The PDK used here is IHP SG13G2 with a modified .lib file: the timing, capacitance and power values were changed, while the .lef, .gds and wire RC files are unchanged. All results below are for the modified .lib, and differ from what the original PDK gives.

**src/rtl/display_pkg.sv**
```systemverilog
// Shared types and constants for the display bit-plane datapath.
package display_pkg;

  typedef enum logic [1:0] {
    StLoad,
    StShift,
    StLatch,
    StDisplay
  } state_e;

  localparam int unsigned PIXEL_W = 24;
  localparam int unsigned R_OFS   = 16;
  localparam int unsigned G_OFS   = 8;
  localparam int unsigned B_OFS   = 0;
  localparam int unsigned PLANES  = 8;

endpackage

```
**src/rtl/display_line_buffer.sv**
```systemverilog
// One-row pixel store: single write port, synchronous single read port.
module display_line_buffer
  import display_pkg::*;
#(
  parameter int unsigned Depth = 64,
  parameter int unsigned Width = 2 * PIXEL_W,
  parameter int unsigned AddrW = (Depth > 1) ? $clog2(Depth) : 1
) (
  input  logic             clk_i,
  input  logic             we_i,
  input  logic [AddrW-1:0] waddr_i,
  input  logic [Width-1:0] wdata_i,
  input  logic [AddrW-1:0] raddr_i,
  output logic [Width-1:0] rdata_o
);

  logic [Width-1:0] mem_q [Depth];
  logic [Width-1:0] rdata_q;

  always_ff @(posedge clk_i) begin
    if (we_i) begin
      mem_q[waddr_i] <= wdata_i;
    end
    rdata_q <= mem_q[raddr_i];
  end

  assign rdata_o = rdata_q;

endmodule

```
**src/rtl/display_bitplane_serializer.sv**
```systemverilog
// Buffers one display row and replays it as MSB-first bit planes with
// binary-coded-modulation display times.
module display_bitplane_serializer
  import display_pkg::*;
#(
  parameter int unsigned segments   = 2,
  parameter int unsigned columns    = 64,
  parameter int unsigned base_ticks = 1
) (
  input  logic                        clk,
  input  logic                        rst_n,
  input  logic [segments*PIXEL_W-1:0] cpixel,
  input  logic                        cpixel_valid,
  output logic                        cpixel_ready,
  output logic [segments*3-1:0]       rgb,
  output logic                        shift,
  output logic                        latch,
  output logic                        oe,
  output logic [2:0]                  plane,
  output logic                        row_done
);

  localparam int unsigned DataW = segments * PIXEL_W;
  localparam int unsigned ColW  = (columns > 1) ? $clog2(columns) : 1;
  localparam int unsigned CntW  = $clog2(base_ticks * 128) + 1;
  localparam logic [ColW-1:0] LastCol = ColW'(columns - 1);

  state_e          state_q, state_d;
  logic [ColW-1:0] col_q, col_d;
  logic [2:0]      plane_q, plane_d;
  logic [CntW-1:0] cnt_q, cnt_d;
  logic            ready_q;
  logic            row_done_q, row_done_d;
  logic            we;
  logic [DataW-1:0] rdata;

  always_comb begin
    state_d    = state_q;
    col_d      = col_q;
    plane_d    = plane_q;
    cnt_d      = cnt_q;
    row_done_d = 1'b0;
    we         = 1'b0;
    unique case (state_q)
      StLoad: begin
        // ready_q keeps the first post-reset cycle from accepting data.
        if (cpixel_valid && ready_q) begin
          we = 1'b1;
          if (col_q == LastCol) begin
            col_d   = '0;
            plane_d = 3'(PLANES - 1);
            state_d = StShift;
          end else begin
            col_d = col_q + ColW'(1);
          end
        end
      end
      StShift: begin
        if (col_q == LastCol) begin
          col_d   = '0;
          state_d = StLatch;
        end else begin
          col_d = col_q + ColW'(1);
        end
      end
      StLatch: begin
        cnt_d   = CntW'((base_ticks << plane_q) - 1);
        state_d = StDisplay;
      end
      StDisplay: begin
        if (cnt_q == '0) begin
          if (plane_q != 3'd0) begin
            plane_d = plane_q - 3'd1;
            state_d = StShift;
          end else begin
            row_done_d = 1'b1;
            state_d    = StLoad;
          end
        end else begin
          cnt_d = cnt_q - CntW'(1);
        end
      end
      default: state_d = StLoad;
    endcase
  end

  always_ff @(posedge clk or negedge rst_n) begin
    if (!rst_n) begin
      state_q    <= StLoad;
      col_q      <= '0;
      plane_q    <= 3'd7;
      cnt_q      <= '0;
      ready_q    <= 1'b0;
      row_done_q <= 1'b0;
    end else begin
      state_q    <= state_d;
      col_q      <= col_d;
      plane_q    <= plane_d;
      cnt_q      <= cnt_d;
      ready_q    <= (state_d == StLoad);
      row_done_q <= row_done_d;
    end
  end

  // Reading at the next column index lines the RAM output up with shift.
  display_line_buffer #(
    .Depth (columns),
    .Width (DataW),
    .AddrW (ColW)
  ) u_line_buffer (
    .clk_i   (clk),
    .we_i    (we),
    .waddr_i (col_q),
    .wdata_i (cpixel),
    .raddr_i (col_d),
    .rdata_o (rdata)
  );

  always_comb begin
    rgb = '0;
    if (state_q == StShift) begin
      for (int s = 0; s < segments; s++) begin
        rgb[3*s]   = rdata[s*PIXEL_W + R_OFS + int'(plane_q)];
        rgb[3*s+1] = rdata[s*PIXEL_W + G_OFS + int'(plane_q)];
        rgb[3*s+2] = rdata[s*PIXEL_W + B_OFS + int'(plane_q)];
      end
    end
  end

  assign cpixel_ready = ready_q;
  assign shift        = (state_q == StShift);
  assign latch        = (state_q == StLatch);
  assign oe           = (state_q == StDisplay);
  assign plane        = plane_q;
  assign row_done     = row_done_q;

endmodule

```
**config.mk**
```make
export PLATFORM = ihp-sg13g2
export DESIGN_NAME = display_bitplane_serializer
export DESIGN_NICKNAME = d
export VERILOG_FILES = /design/src/rtl/display_pkg.sv /design/src/rtl/display_line_buffer.sv /design/src/rtl/display_bitplane_serializer.sv
export SDC_FILE = /design/constraint.sdc
export NUM_CORES = 2
export LEC_CHECK = 0
export ABC_AREA = 1
export CORE_MARGIN = 18
export CORE_UTILIZATION = 57
export CTS_CLUSTER_DIAMETER = 120
export CTS_CLUSTER_SIZE = 4
export DETAILED_ROUTE_END_ITERATION = 10
export DONT_BUFFER_PORTS = 1
export LIB_FILES = /design/modified/sg13g2_stdcell_typ_1p20V_25C.lib
export PLACE_DENSITY = 0.79
export SYNTH_ARGS = -nofsm -noshare
export SYNTH_HDL_FRONTEND = slang
export SYNTH_SLANG_ARGS = --single-unit
```
**constraint.sdc**
```tcl
create_clock -name clk -period 1.7 [get_ports clk]
set_input_delay 0 -clock clk [delete_from_list [all_inputs] [get_ports clk]]
set_output_delay 0 -clock clk [all_outputs]
set_load 0.005 [all_outputs]
```
**ihp-sg13g2_excerpts/config.mk**
```make
# Some lines of ihp-sg13g2/config.mk
# The design's config.mk overrides what is set with ?=.
export DONT_USE_CELLS += \
sg13g2_lgcp_1 \
sg13g2_sighold \
sg13g2_slgcp_1 \
sg13g2_dfrbp_2
export IO_PLACER_V ?= Metal2
export IO_PLACER_H ?= Metal3
export CORE_MARGIN ?= 17.5
export PLACE_DENSITY ?= 0.65
export MIN_ROUTING_LAYER    ?= Metal2
export MAX_ROUTING_LAYER    ?= Metal5
```
**ihp-sg13g2_excerpts/tech.lef**
```lef
# Some lines of ihp-sg13g2/lef/sg13g2_tech.lef
LAYER Metal2
  TYPE ROUTING ;
  DIRECTION VERTICAL ;
  PITCH 0.48 ;
  WIDTH 0.20 ;
END Metal2
LAYER Metal3
  TYPE ROUTING ;
  DIRECTION HORIZONTAL ;
  PITCH 0.42 ;
  WIDTH 0.20 ;
END Metal3
LAYER Metal4
  TYPE ROUTING ;
  DIRECTION VERTICAL ;
  PITCH 0.48 ;
  WIDTH 0.20 ;
END Metal4
LAYER Metal5
  TYPE ROUTING ;
  DIRECTION HORIZONTAL ;
  PITCH 0.42 ;
  WIDTH 0.20 ;
END Metal5
# Some lines of ihp-sg13g2/lef/sg13g2_stdcell.lef
SITE CoreSite
  CLASS CORE ;
  SIZE 0.48 BY 3.78 ;
END CoreSite
```
**ihp-sg13g2_excerpts/setRC.tcl**
```tcl
# Some lines of ihp-sg13g2/setRC.tcl
# kohm/um and pF/um, for estimates until the routed wires are extracted.
set_layer_rc -layer Metal2 -resistance 2.53519E-03 -capacitance 1.69121E-04
set_layer_rc -layer Metal3 -resistance 1.54329E-03 -capacitance 1.82832E-04
set_layer_rc -layer Metal4 -resistance 6.31424E-04 -capacitance 1.66454E-04
set_layer_rc -layer Metal5 -resistance 6.84051E-04 -capacitance 8.57431E-05
set_wire_rc -signal -resistance 2.07259E-03 -capacitance 1.73072E-04
set_wire_rc -clock -resistance 2.48603E-03 -capacitance 1.44812E-04
```
**ihp-sg13g2_excerpts/modified/cells.lib**
```liberty
/* modified .lib: these are not the original PDK's values */
/* An excerpt, not the whole library; the values are the modified ones that the flow read. It holds,
   for a selection of cell families, the type with the most total area after synthesis. Some cells
   of the worst setup path after synthesis are included. Some of that path's arcs have their delay
   table, with only the index points near the path's slews and loads. Further tables are examples,
   with their first few index points only. Other cells, attributes and tables are omitted. */
/* /design/modified/sg13g2_stdcell_typ_1p20V_25C.lib (modified) */
library (sg13g2_stdcell_typ_1p20V_25C) {
  delay_model : table_lookup;
  capacitive_load_unit (1,pf);
  leakage_power_unit : "1pW";
  time_unit : "1ns";
  voltage_unit : "1V";
  nom_voltage : 1.2;
  power_lut_template (POWER_7x7ds1) {
    variable_1 : input_transition_time;
    variable_2 : total_output_net_capacitance;
  }
  lu_table_template (TIMING_DELAY_7x7ds1) {
    variable_1 : input_net_transition;
    variable_2 : total_output_net_capacitance;
  }
  power_lut_template (passive_POWER_7x1ds1) {
    variable_1 : input_transition_time;
  }
  cell (sg13g2_a21oi_1) {
    area : 9.072;
    cell_leakage_power : 198.045;
    pin (Y) {
      direction : "output";
      function : "!((A1*A2)+B1)";
      timing () {
        related_pin : "A1";
        timing_sense : negative_unate;
        timing_type : combinational;
        cell_rise (TIMING_DELAY_7x7ds1) {
          index_1 ("0.0186, 0.0966, 0.174");
          index_2 ("0.001, 0.0234, 0.039");
          values ( \
            "0.0567613, 0.216231, 0.325171", \
            "0.0879038, 0.255506, 0.364959", \
            "0.104951, 0.288527, 0.399373" \
          );
        }
      }
      internal_power () {
        related_pin : "B1";
        rise_power (POWER_7x7ds1) {
          index_1 ("0.0186, 0.0966, 0.174");
          index_2 ("0.001, 0.0234");
          values ( \
            "0.00390246, 0.00468108", \
            "0.00379902, 0.00424802", \
            "0.004067, 0.00411481" \
          );
        }
      }
    }
    pin (A1) {
      direction : "input";
      capacitance : 0.00394824;
    }
    pin (A2) {
      direction : "input";
      capacitance : 0.00399483;
    }
    pin (B1) {
      direction : "input";
      capacitance : 0.00377056;
    }
  }
  cell (sg13g2_and2_1) {
    area : 9.072;
    cell_leakage_power : 149.995;
    pin (X) {
      direction : "output";
      function : "(A*B)";
      timing () {
        related_pin : "A";
        timing_sense : positive_unate;
        timing_type : combinational;
        cell_rise (TIMING_DELAY_7x7ds1) {
          index_1 ("0.0186, 0.0966");
          index_2 ("0.001, 0.0234, 0.039");
          values ( \
            "0.0689494, 0.140485, 0.185936", \
            "0.102427, 0.174975, 0.220347" \
          );
        }
      }
    }
    pin (A) {
      direction : "input";
      capacitance : 0.0031782;
    }
    pin (B) {
      direction : "input";
      capacitance : 0.00317015;
    }
  }
  cell (sg13g2_buf_4) {
    area : 14.5152;
    cell_leakage_power : 354.222;
    pin (X) {
      direction : "output";
      function : "A";
    }
    pin (A) {
      direction : "input";
      capacitance : 0.00362811;
    }
  }
  cell (sg13g2_buf_8) {
    area : 23.5872;
    pin (X) {
      direction : "output";
      function : "A";
      timing () {
        related_pin : "A";
        timing_sense : positive_unate;
        timing_type : combinational;
        cell_rise (TIMING_DELAY_7x7ds1) {
          index_1 ("0.0186, 0.0966");
          index_2 ("0.001, 0.1872");
          values ( \
            "0.0659271, 0.151879", \
            "0.110541, 0.19788" \
          );
        }
      }
    }
    pin (A) {
      direction : "input";
      capacitance : 0.00839446;
    }
  }
  cell (sg13g2_dfrbpq_1) {
    area : 48.9888;
    cell_leakage_power : 643.25;
    pin (Q) {
      direction : "output";
      function : "IQ";
      timing () {
        related_pin : "CLK";
        timing_sense : non_unate;
        timing_type : rising_edge;
        cell_rise (TIMING_DELAY_7x7ds1) {
          index_1 ("0.0186, 0.0966");
          index_2 ("0.001, 0.0234, 0.039");
          values ( \
            "0.132865, 0.188323, 0.225141", \
            "0.164801, 0.220747, 0.257664" \
          );
        }
      }
    }
    pin (CLK) {
      direction : "input";
      capacitance : 0.00387755;
      internal_power () {
        rise_power (passive_POWER_7x1ds1) {
          index_1 ("0.0186, 0.0966");
          values ( \
            "0.0121515, 0.0117266" \
          );
        }
      }
    }
    pin (D) {
      direction : "input";
      capacitance : 0.00198747;
    }
    pin (RESET_B) {
      direction : "input";
      capacitance : 0.00712132;
    }
    ff (IQ,IQN) {
      clear : "RESET_B'";
      clocked_on : "CLK";
      next_state : "D";
    }
  }
  cell (sg13g2_inv_1) {
    area : 5.4432;
    cell_leakage_power : 60.4831;
    pin (Y) {
      direction : "output";
      function : "!(A)";
    }
    pin (A) {
      direction : "input";
      capacitance : 0.00312552;
    }
  }
  cell (sg13g2_inv_4) {
    area : 10.8864;
    pin (Y) {
      direction : "output";
      function : "!(A)";
      timing () {
        related_pin : "A";
        timing_sense : negative_unate;
        timing_type : combinational;
        cell_fall (TIMING_DELAY_7x7ds1) {
          index_1 ("0.0186, 0.0966, 0.174");
          index_2 ("0.001, 0.0936");
          values ( \
            "0.0149634, 0.0663452", \
            "0.0294219, 0.108263", \
            "0.0367392, 0.139497" \
          );
        }
      }
    }
    pin (A) {
      direction : "input";
      capacitance : 0.012231;
    }
  }
  cell (sg13g2_nor3_1) {
    area : 9.072;
    cell_leakage_power : 89.3791;
    pin (Y) {
      direction : "output";
      function : "!(A+B+C)";
      timing () {
        related_pin : "B";
        timing_sense : negative_unate;
        timing_type : combinational;
        cell_rise (TIMING_DELAY_7x7ds1) {
          index_1 ("0.0186, 0.0966");
          index_2 ("0.001, 0.0234, 0.039");
          values ( \
            "0.0592029, 0.224237, 0.337751", \
            "0.0800808, 0.248082, 0.361902" \
          );
        }
      }
      internal_power () {
        related_pin : "C";
        rise_power (POWER_7x7ds1) {
          index_1 ("0.0186, 0.0966, 0.174");
          index_2 ("0.001, 0.0234, 0.039");
          values ( \
            "0.00527462, 0.00585483, 0.00584341", \
            "0.00503492, 0.00547389, 0.00550068", \
            "0.00524404, 0.00537488, 0.00540268" \
          );
        }
      }
    }
    pin (A) {
      direction : "input";
      capacitance : 0.00313142;
    }
    pin (B) {
      direction : "input";
      capacitance : 0.00314315;
    }
    pin (C) {
      direction : "input";
      capacitance : 0.00301471;
    }
  }
  cell (sg13g2_nor3_2) {
    area : 16.3296;
    pin (Y) {
      direction : "output";
      function : "!(A+B+C)";
      timing () {
        related_pin : "B";
        timing_sense : negative_unate;
        timing_type : combinational;
        cell_rise (TIMING_DELAY_7x7ds1) {
          index_1 ("0.0186, 0.0966");
          index_2 ("0.001, 0.0468");
          values ( \
            "0.0536989, 0.223598", \
            "0.0740722, 0.247745" \
          );
        }
      }
      timing () {
        related_pin : "C";
        timing_sense : negative_unate;
        timing_type : combinational;
        cell_rise (TIMING_DELAY_7x7ds1) {
          index_1 ("0.0186, 0.0966");
          index_2 ("0.001, 0.0468");
          values ( \
            "0.0384273, 0.210427", \
            "0.0577077, 0.234756" \
          );
        }
      }
    }
    pin (A) {
      direction : "input";
      capacitance : 0.00599008;
    }
    pin (B) {
      direction : "input";
      capacitance : 0.00598187;
    }
    pin (C) {
      direction : "input";
      capacitance : 0.00579472;
    }
  }
  cell (sg13g2_tiehi) {
    area : 7.2576;
    cell_leakage_power : 84.1958;
    pin (L_HI) {
      direction : "output";
      function : "1";
    }
  }
  cell (sg13g2_xnor2_1) {
    area : 14.5152;
    cell_leakage_power : 282.412;
    pin (Y) {
      direction : "output";
      function : "!(A^B)";
      timing () {
        related_pin : "A";
        timing_sense : non_unate;
        timing_type : combinational;
        cell_rise (TIMING_DELAY_7x7ds1) {
          index_1 ("0.0186, 0.0966, 0.174");
          index_2 ("0.001, 0.0234, 0.039");
          values ( \
            "0.0723468, 0.247932, 0.367542", \
            "0.108977, 0.290715, 0.410809", \
            "0.131733, 0.327668, 0.448799" \
          );
        }
      }
    }
    pin (A) {
      direction : "input";
      capacitance : 0.00607153;
    }
    pin (B) {
      direction : "input";
      capacitance : 0.00549537;
    }
  }
}
```
# results with the modified .lib
Word level (Yosys, flattened, before mapping)

Memory sizes are Yosys's and may differ from the RTL's. A register that Yosys moved wholly into a read port is not among the register bits.
Cells that the tools add are included.

Flip-flop bits (word level): 21
RAM bits: 3072
Input bits: 51
Output and inout bits: 14
Logic and storage cells: 77
Memories: 1

Memory list:

| memory              | words | bits a word | read ports | clocked after Yosys merged registers in | write ports | line                      | source |
|---|---|---|---|---|---|---|---|
| u_line_buffer.mem_q | 64    | 48          | 1          | 1                                       | 1           | display_line_buffer.sv:17 | `logic [Width-1:0] mem_q [Depth];` |

$add $sub $neg: 9
Order comparisons: 6
Equal/unequal tests: 9
Shift-type cells: 1
Mux-type cells: 36
Reductions and logical operators: 9

Operators by type and width:

| kind                                                                  | count |
|---|---|
| 1-bit binary-select mux with 6-bit select                             | 5 |
| 6-bit two-way mux                                                     | 3 |
| 8-bit one-hot mux with 2 select lines                                 | 1 |
| 8-bit by 1-bit subtractor with 8-bit output (second input constant)   | 2 |
| 6-bit by 3-bit adder with 7-bit output (first input constant)         | 2 |
| 6-bit by 7-bit < comparator with 1-bit output (second input constant) | 2 |
| 7-bit < comparator (second input constant)                            | 2 |
| 1-bit two-way mux                                                     | 14 |
| 5-bit by 3-bit adder with 6-bit output (first input constant)         | 2 |
| 3-bit two-way mux                                                     | 4 |
| 6-bit one-hot mux with 2 select lines                                 | 1 |
| 8-bit zero test                                                       | 1 |
| 2-bit two-way mux                                                     | 4 |
| 8-bit two-way mux                                                     | 1 |
| 2-bit one-hot mux with 4 select lines                                 | 1 |
| 1-bit by 3-bit << shifter with 8-bit output (first input constant)    | 1 |
| 3-bit by 7-bit < comparator with 1-bit output (second input constant) | 1 |
| 5-bit by 7-bit < comparator with 1-bit output (second input constant) | 1 |
| 6-bit by 1-bit adder with 6-bit output (second input constant)        | 1 |
| 6-bit == test (second input constant)                                 | 1 |
| 2-bit != test (second input constant)                                 | 3 |
| 3-bit one-hot mux with 2 select lines                                 | 1 |
| 4-bit by 3-bit adder with 5-bit output (first input constant)         | 1 |
| 5-bit AND reduction                                                   | 1 |
| 10 further kinds                                                      | 14 |

Logic depth before layout (Yosys ltp)

Depth in word-level cells: 5
Depth in mapped cells: 23
Mapped depth without buffers: 20

Cells and area by module

From an unflattened synthesis, not the netlist that was laid out.

Cells, all modules: 17990
Area total of the unflattened synthesis: 322415.0 µm²

By module, submodules not included:

| module                      | instances | cells an instance | area an instance (µm²) | sequential area each (µm²) |
|---|---|---|---|---|
| display_line_buffer         | 1         | 17759             | 319570.3               | 152845.1 |
| display_bitplane_serializer | 1         | 231               | 2844.7                 | 1028.8 |

Least setup slack after synthesis

No wires, ideal clock.

Path kind: register to register
Start: register state_q[0]
End: register u_line_buffer.rdata_q[12] (netlist: u_line_buffer.rdata_o[12]), read port of u_line_buffer.mem_q
Setup time: 0.100 ns
Arrival time: 1.684 ns
Data required time: 1.600 ns
Setup slack: -0.084 ns
Cell stages (with the launch flop): 22
Path buffers: 7
Clock period less this slack: 1.784 ns
Path through: dfrbpq_1 buf_8 inv_4 nor2_2 inv_8 nor2b_2 buf_8 nor3_2 nor2b_2 buf_8 nor2_2 buf_16 buf_16 buf_16 buf_16 nor2b_1 nor3_1 nor3_1 nor3_1 nor3_1 nor3_2 nor2_2

Word-level cells in the longest chain between the ends: 2
Elaborated cells between the ends (all ways): 3
Classes of those cells: 1 x eq/ne; 1 x mux; 1 x reduce/logical

Ends and longest elaborated chain:

| item                                     | line                              | source |
|---|---|---|
| from (decl)                              | display_bitplane_serializer.sv:28 | `state_e state_q, state_d;` |
| from (signal assigned)                   | display_bitplane_serializer.sv:89 | `state_q <= StLoad;` |
| from (signal assigned)                   | display_bitplane_serializer.sv:96 | `state_q <= state_d;` |
| 2-bit by 1-bit == test with 1-bit output | n/a                               |  |
| net shift                                | display_bitplane_serializer.sv:16 | `output logic shift,` |
| 6-bit one-hot mux with 2 select lines    | display_bitplane_serializer.sv:44 | `unique case (state_q)` |
| to (decl)                                | display_line_buffer.sv:18         | `logic [Width-1:0] rdata_q;` |

The timed path passes the listed nets, and every way through them passes these cells.
A chain may end at the register's enable or synchronous reset.

Worst setup path after layout

Start: register state_q[0]
End: register u_line_buffer.rdata_q[6] (netlist: u_line_buffer.rdata_o[6]), read port of u_line_buffer.mem_q

Word-level cells in the longest chain between the ends: 2
Elaborated cells between the ends (all ways): 3
Classes of those cells: 1 x eq/ne; 1 x mux; 1 x reduce/logical

Ends and longest elaborated chain:

| item                                                                        | line |
|---|---|
| 2-bit by 1-bit == test with 1-bit output or 2-bit zero test (tied branches) | display_bitplane_serializer.sv:44 |
| 6-bit one-hot mux with 2 select lines (*)                                   | display_bitplane_serializer.sv:44 |

Every way passes the cells marked *; elsewhere a longest branch is shown, timed or not.

Use of the excerpt's cells after synthesis

Cells by type:

| library cell     | count | area of all instances (µm²) |
|---|---|---|
| dfrbpq_1         | 3141  | 153873.8 |
| nor3_1           | 3386  | 30717.8 |
| a21oi_1          | 3097  | 28096.0 |
| buf_4            | 487   | 7068.9 |
| buf_8            | 220   | 5189.2 |
| nor3_2           | 286   | 4670.3 |
| inv_1            | 813   | 4425.3 |
| inv_4            | 3     | 32.7 |
| and2_1           | 3     | 27.2 |
| xnor2_1          | 1     | 14.5 |
| tiehi            | 1     | 7.3 |
| other types (14) | 6896  | 60524.2 |
| all cells        | 18334 | 294647.1 |

Cell delays on the worst setup path before layout

No wires, ideal clock.

Path kind: register to register
Launch clock arrival: 0.0000 ns

Arcs:

| library cell | arc      | edges        | input transition (ns) | fanout | output load (pF) | arc delay (ns) | output arrival (ns) |
|---|---|---|---|---|---|---|---|
| dfrbpq_1     | CLK to Q | rise to rise | 0.0000                | 1      | 0.0085           | 0.1439         | 0.1439 |
| buf_8        | A to X   | rise to rise | 0.0392                | 5      | 0.0259           | 0.0892         | 0.2331 |
| inv_4        | A to Y   | rise to fall | 0.0322                | 2      | 0.0086           | 0.0221         | 0.2552 |
| nor2_2       | B to Y   | fall to rise | 0.0141                | 4      | 0.0370           | 0.1137         | 0.3689 |
| inv_8        | A to Y   | rise to fall | 0.1392                | 7      | 0.0246           | 0.0443         | 0.4132 |
| nor2b_2      | B_N to Y | fall to fall | 0.0315                | 1      | 0.0082           | 0.0711         | 0.4842 |
| buf_8        | A to X   | fall to fall | 0.0280                | 4      | 0.0172           | 0.0864         | 0.5706 |
| nor3_2       | C to Y   | fall to rise | 0.0264                | 2      | 0.0092           | 0.0712         | 0.6418 |
| nor2b_2      | A to Y   | rise to fall | 0.0785                | 1      | 0.0082           | 0.0390         | 0.6809 |
| buf_8        | A to X   | fall to fall | 0.0263                | 4      | 0.0247           | 0.0886         | 0.7694 |
| nor2_2       | B to Y   | fall to rise | 0.0296                | 2      | 0.0294           | 0.1011         | 0.8706 |
| buf_16       | A to X   | rise to rise | 0.1146                | 7      | 0.1020           | 0.1413         | 1.0119 |
| buf_16       | A to X   | rise to rise | 0.0504                | 7      | 0.1189           | 0.1119         | 1.1238 |
| buf_16       | A to X   | rise to rise | 0.0523                | 7      | 0.1105           | 0.1110         | 1.2348 |
| buf_16       | A to X   | rise to rise | 0.0500                | 10     | 0.0312           | 0.0910         | 1.3258 |
| nor2b_1      | A to Y   | rise to fall | 0.0274                | 1      | 0.0029           | 0.0240         | 1.3498 |
| nor3_1       | C to Y   | fall to rise | 0.0197                | 1      | 0.0031           | 0.0615         | 1.4113 |
| nor3_1       | C to Y   | rise to fall | 0.0663                | 1      | 0.0032           | 0.0368         | 1.4481 |
| nor3_1       | B to Y   | fall to rise | 0.0323                | 1      | 0.0031           | 0.0786         | 1.5268 |
| nor3_1       | B to Y   | rise to fall | 0.0669                | 1      | 0.0060           | 0.0484         | 1.5752 |
| nor3_2       | B to Y   | fall to rise | 0.0339                | 1      | 0.0060           | 0.0763         | 1.6515 |
| nor2_2       | A to Y   | rise to fall | 0.0631                | 1      | 0.0020           | 0.0329         | 1.6844 |

Arrival time: 1.6844 ns
Data required time: 1.6002 ns
Setup slack: -0.0842 ns

# results with the modified .lib
==> impl_metrics.sql <==
INSERT INTO impl_metrics (metric_group, metric, value, unit) VALUES
('synth', 'number_of_unique_standard_cell_types_used_by_synthesis', '25', ''),
('power', 'vdd_drop_max', '51200', 'uV'),
('grt', 'grt_use_total', '21.9', '%'),
('timing', 'timing.final.ws_setup', '-0.811', 'ns'),
('run', 'maxCapViolCount', '0', ''),
('timing', 'final-hold-violation-count', '0', ''),
('timing', 'drv_fanout', '10', ''),
('routing', 'metal3_wirelength', '455000', 'um'),
('routing', 'post_drt_via_cell_ratio', '8.37', ''),
('worst_hold_path', 'worstHoldPathType', 'in -> reg', ''),
('routing', 'wire_per_inst', '55.8', 'um'),
('floorplan', 'floorplan_die_area', '0.570', 'mm^2'),
('clock_network', 'clk_path_buf_depth', '4', ''),
('routing', 'vias', '205149', ''),
('timing', 'worst_clock_skew', '0.0284', 'ns'),
('synth', 'netlist_instances', '18334', ''),
('floorplan', 'placement_rows', '189', ''),
('floorplan', 'taps', '0', ''),
('final_layout', 'layoutNonFillerInstCount', '24508', ''),
('routing', 'drc', '0', ''),
('synth', 'synth.avg_cell_area', '16.1', 'um^2'),
('floorplan', 'start_util', '57.4', '%'),
('run_status', 'run_status', 'complete, but fails checks', ''),
('routing', 'dr.first_iter.drc_count', '34710', ''),
('synth', 'ys_seq_elements', '3141', ''),
('critical_path', 'cp_slowest_cell', 'sg13g2_nor3_1', ''),
('floorplan', 'io_pins', '65', ''),
('timing', 'setup_viol', '3076', ''),
('timing', 'final.min_clock_period', '2.51', 'ns'),
('critical_path', 'timing.setup.critical_path_class', 'reg -> reg', ''),
('placed_design', 'dp_worst_setup_slack', '-0.793', 'ns'),
('timing', 'rsz0062_at_grt', 'true', ''),
('clock_network', 'worst_skew_pair_later_pin_latency', '0.66', 'ns'),
('critical_path', 'worst_setup_path_start_kind', 'flip-flop', ''),
('run_status', 'violated_checks', 'max-fanout violations, negative setup slack', ''),
('grt', 'grt_first_pass_wirelength', '1440000', 'um'),
('critical_path', 'critical-path-top-cell-by-count', 'sg13g2_nor3_2', ''),
('floorplan', 'fp.dieH', '755', 'um'),
('grt', 'grt_pass1_vias', '165023', ''),
('clock_network', 'cts_tree', 'done', ''),
('timing', 'timing.final.crit_share', '148', '%'),
('final_layout', 'layout_commonest_cell', 'sg13g2_nor2_1', ''),
('placed_design', 'io_buffer_count', '0', ''),
('critical_path', 'worst_setup_path_end_kind', 'flip-flop', ''),
('grt', 'antenna_found_initial', '15', ''),
('clock_network', 'htree_num_levels', '7', ''),
('placed_design', 'gp_congestion', '0.513', ''),
('critical_path', 'cp.buffers_inverters', '7', ''),
('final_layout', 'post_route_cells_drive_above_1_share', '23.5', '%'),
('clock_network', 'root_buffer', 'sg13g2_buf_16', ''),
('timing', 'worst_slew_pin_slew', '0.542', 'ns'),
('routing', 'drt_pre_antenna_iters', '8', ''),
('final_layout', 'highest_count_cells_in_the_layout_ignoring_fill_and_taps', '3328 x sg13g2_nor2_1, 3136 x sg13g2_dfrbpq_1, 3120 x sg13g2_tiehi', ''),
('grt', 'overflow', '0', ''),
('timing', 'timing.slew.headroom', '78.4', '%'),
('floorplan', 'fp.dieW', '755', 'um'),
('power', 'pwr_dens', '1240', 'mW/mm^2'),
('critical_path', 'crit_family', 'simple AND/OR/NAND/NOR gates', ''),
('routing', 'postRouteWirelength', '1370000', 'um'),
('routing', 'drtAntennaViolNets', '0', ''),
('clock_network', 'tritoncts.num_buffers', '923', ''),
('synth', 'seq_area_frac_synth', '52.2', '%'),
('critical_path', 'critical_path_arrival', '3.02', 'ns'),
('grt', 'grt_start_max_net_pins', '22', ''),
('timing', 'achievable-frequency', '398', 'MHz'),
('critical_path', 'cp_max_fo', '8', ''),
('worst_hold_path', 'worst_hold_path_depth', '3', ''),
('clock_network', 'cts_sinks', '3141', ''),
('critical_path', 'critPathRequiredTime', '2.21', 'ns'),
('placed_design', 'place.detailed.hpwl', '573000', 'um'),
('synth', 'synth.yosys.warnings', '1', '');
[sequential cells by signal, indices dropped and copies added, names as in the netlist]
signal,cells
col_q,6
cpixel_ready,1
u_line_buffer.mem_q,3072
u_line_buffer.rdata_o,48
cnt_q,8
plane,3
row_done,1
state_q,2
[where the power goes]
part           switching, mW  internal (mW)
combinational            119            116
sequential              9.14            131
clock                   40.9            103
[synthesized netlist by cell type (all sizes together)]
master  number  area, um^2
and2         3        27.2
nor3      3672       35400
tiehi        1        7.26
a21oi     3098       28100
dfrbpq    3141      154000
nor4         3        32.7
a21o         1        12.7
xnor2        1        14.5
a22oi       14         152
nor2b     2089       19000
nor2      3621       26300
inv        826        4540
a221oi      15         218
buf       1849       27000
[path summary, 6_finish.rpt]
path	from	end	slack [ns]
setup / recovery	state_q[0]	u_line_buffer.rdata_o[6]	-0.81
hold / removal	cpixel[47]	u_line_buffer.mem_q[47][47]	0.18
setup reg to reg	state_q[0]	u_line_buffer.rdata_o[6]	-0.81
hold reg to reg	u_line_buffer.mem_q[58][17]	u_line_buffer.mem_q[58][17]	0.27
max in group asynchronous	rst_n	col_q[2]	0.73
min in group asynchronous	rst_n	row_done	0.42
[cells by family (layout without fill, tap and decap cells)]
logic type	count (synthesis)	count (layout)	share of synthesized area (%)
DFF	3141	3141	52.2
xor gates and xnor gates	1	1	0.00493
AOI/OAI and AO/OA	3128	3128	9.67
and+or+nand+nor	9388	9388	27.4
other	1	3135	0.00246
buffers and inverters	2675	5715	10.7
[repair_timing]
action / in CTS / in global routing
resized for setup: 1874 / 1869
setup buffers: 159 / 186
endpoints found under the setup margin: 1000 / 2893
hold endpoints to repair: 2675 / 0
hold buffers: 79 / 0
pin swaps: 286 / 446
[layout make-up]
type                    count  area [um^2]  share of cell area, %
flip-flops and latches   3141       154000                   36.8
multi-input cells       12517       122000                   29.2
repair buffers           3854        67600                   16.2
clock buffers            1035        46900                   11.2
tie cells                3120        22600                   5.42
inverters                 826         4640                   1.11
diodes                     15         81.6                 0.0195
[per-layer routing]
layer,share of wire [%],GRT usage [%]
Metal4,29,8.90
Metal5,1.9,0.496
Metal2,36,50.9
Metal3,33,30.1
[through the flow]
stage / hold slack (ns) / setup TNS [ns] / utilization (%) / area, um^2
floorplan: 0.0825 / -3.50 / - / 317000
global placement: 0.0988 / -40.30 / 65.7 / 337000
detailed placement: 0.100 / -65.11 / 65.7 / 337000
CTS: 0.000494 / -15.99 / 78.2 / 401000
global route: 0.0419 / -786.59 / 81.4 / 418000
finish: 0.183 / -786.85 / 81.4 / 418000
[worst register-to-register path: stages (launching register included)]
cell and delay [ns]:
sg13g2_dfrbpq_2 0.17, sg13g2_inv_4 0.03, sg13g2_nor2_2 0.13, sg13g2_inv_8 0.04
sg13g2_nor2b_2 0.10, sg13g2_nor3_2 0.14, sg13g2_nor2b_2 0.06, sg13g2_nor2_2 0.07
sg13g2_buf_8 0.15, sg13g2_inv_16 0.08, sg13g2_buf_8 0.16, sg13g2_buf_1 0.19
sg13g2_buf_1 0.15, sg13g2_nor2b_1 0.13, sg13g2_nor3_2 0.05, sg13g2_nor3_1 0.18
sg13g2_nor3_2 0.06, sg13g2_nor3_1 0.26, sg13g2_nor3_2 0.11, sg13g2_nor2_1 0.12
Power figures use the tool's default switching activity.
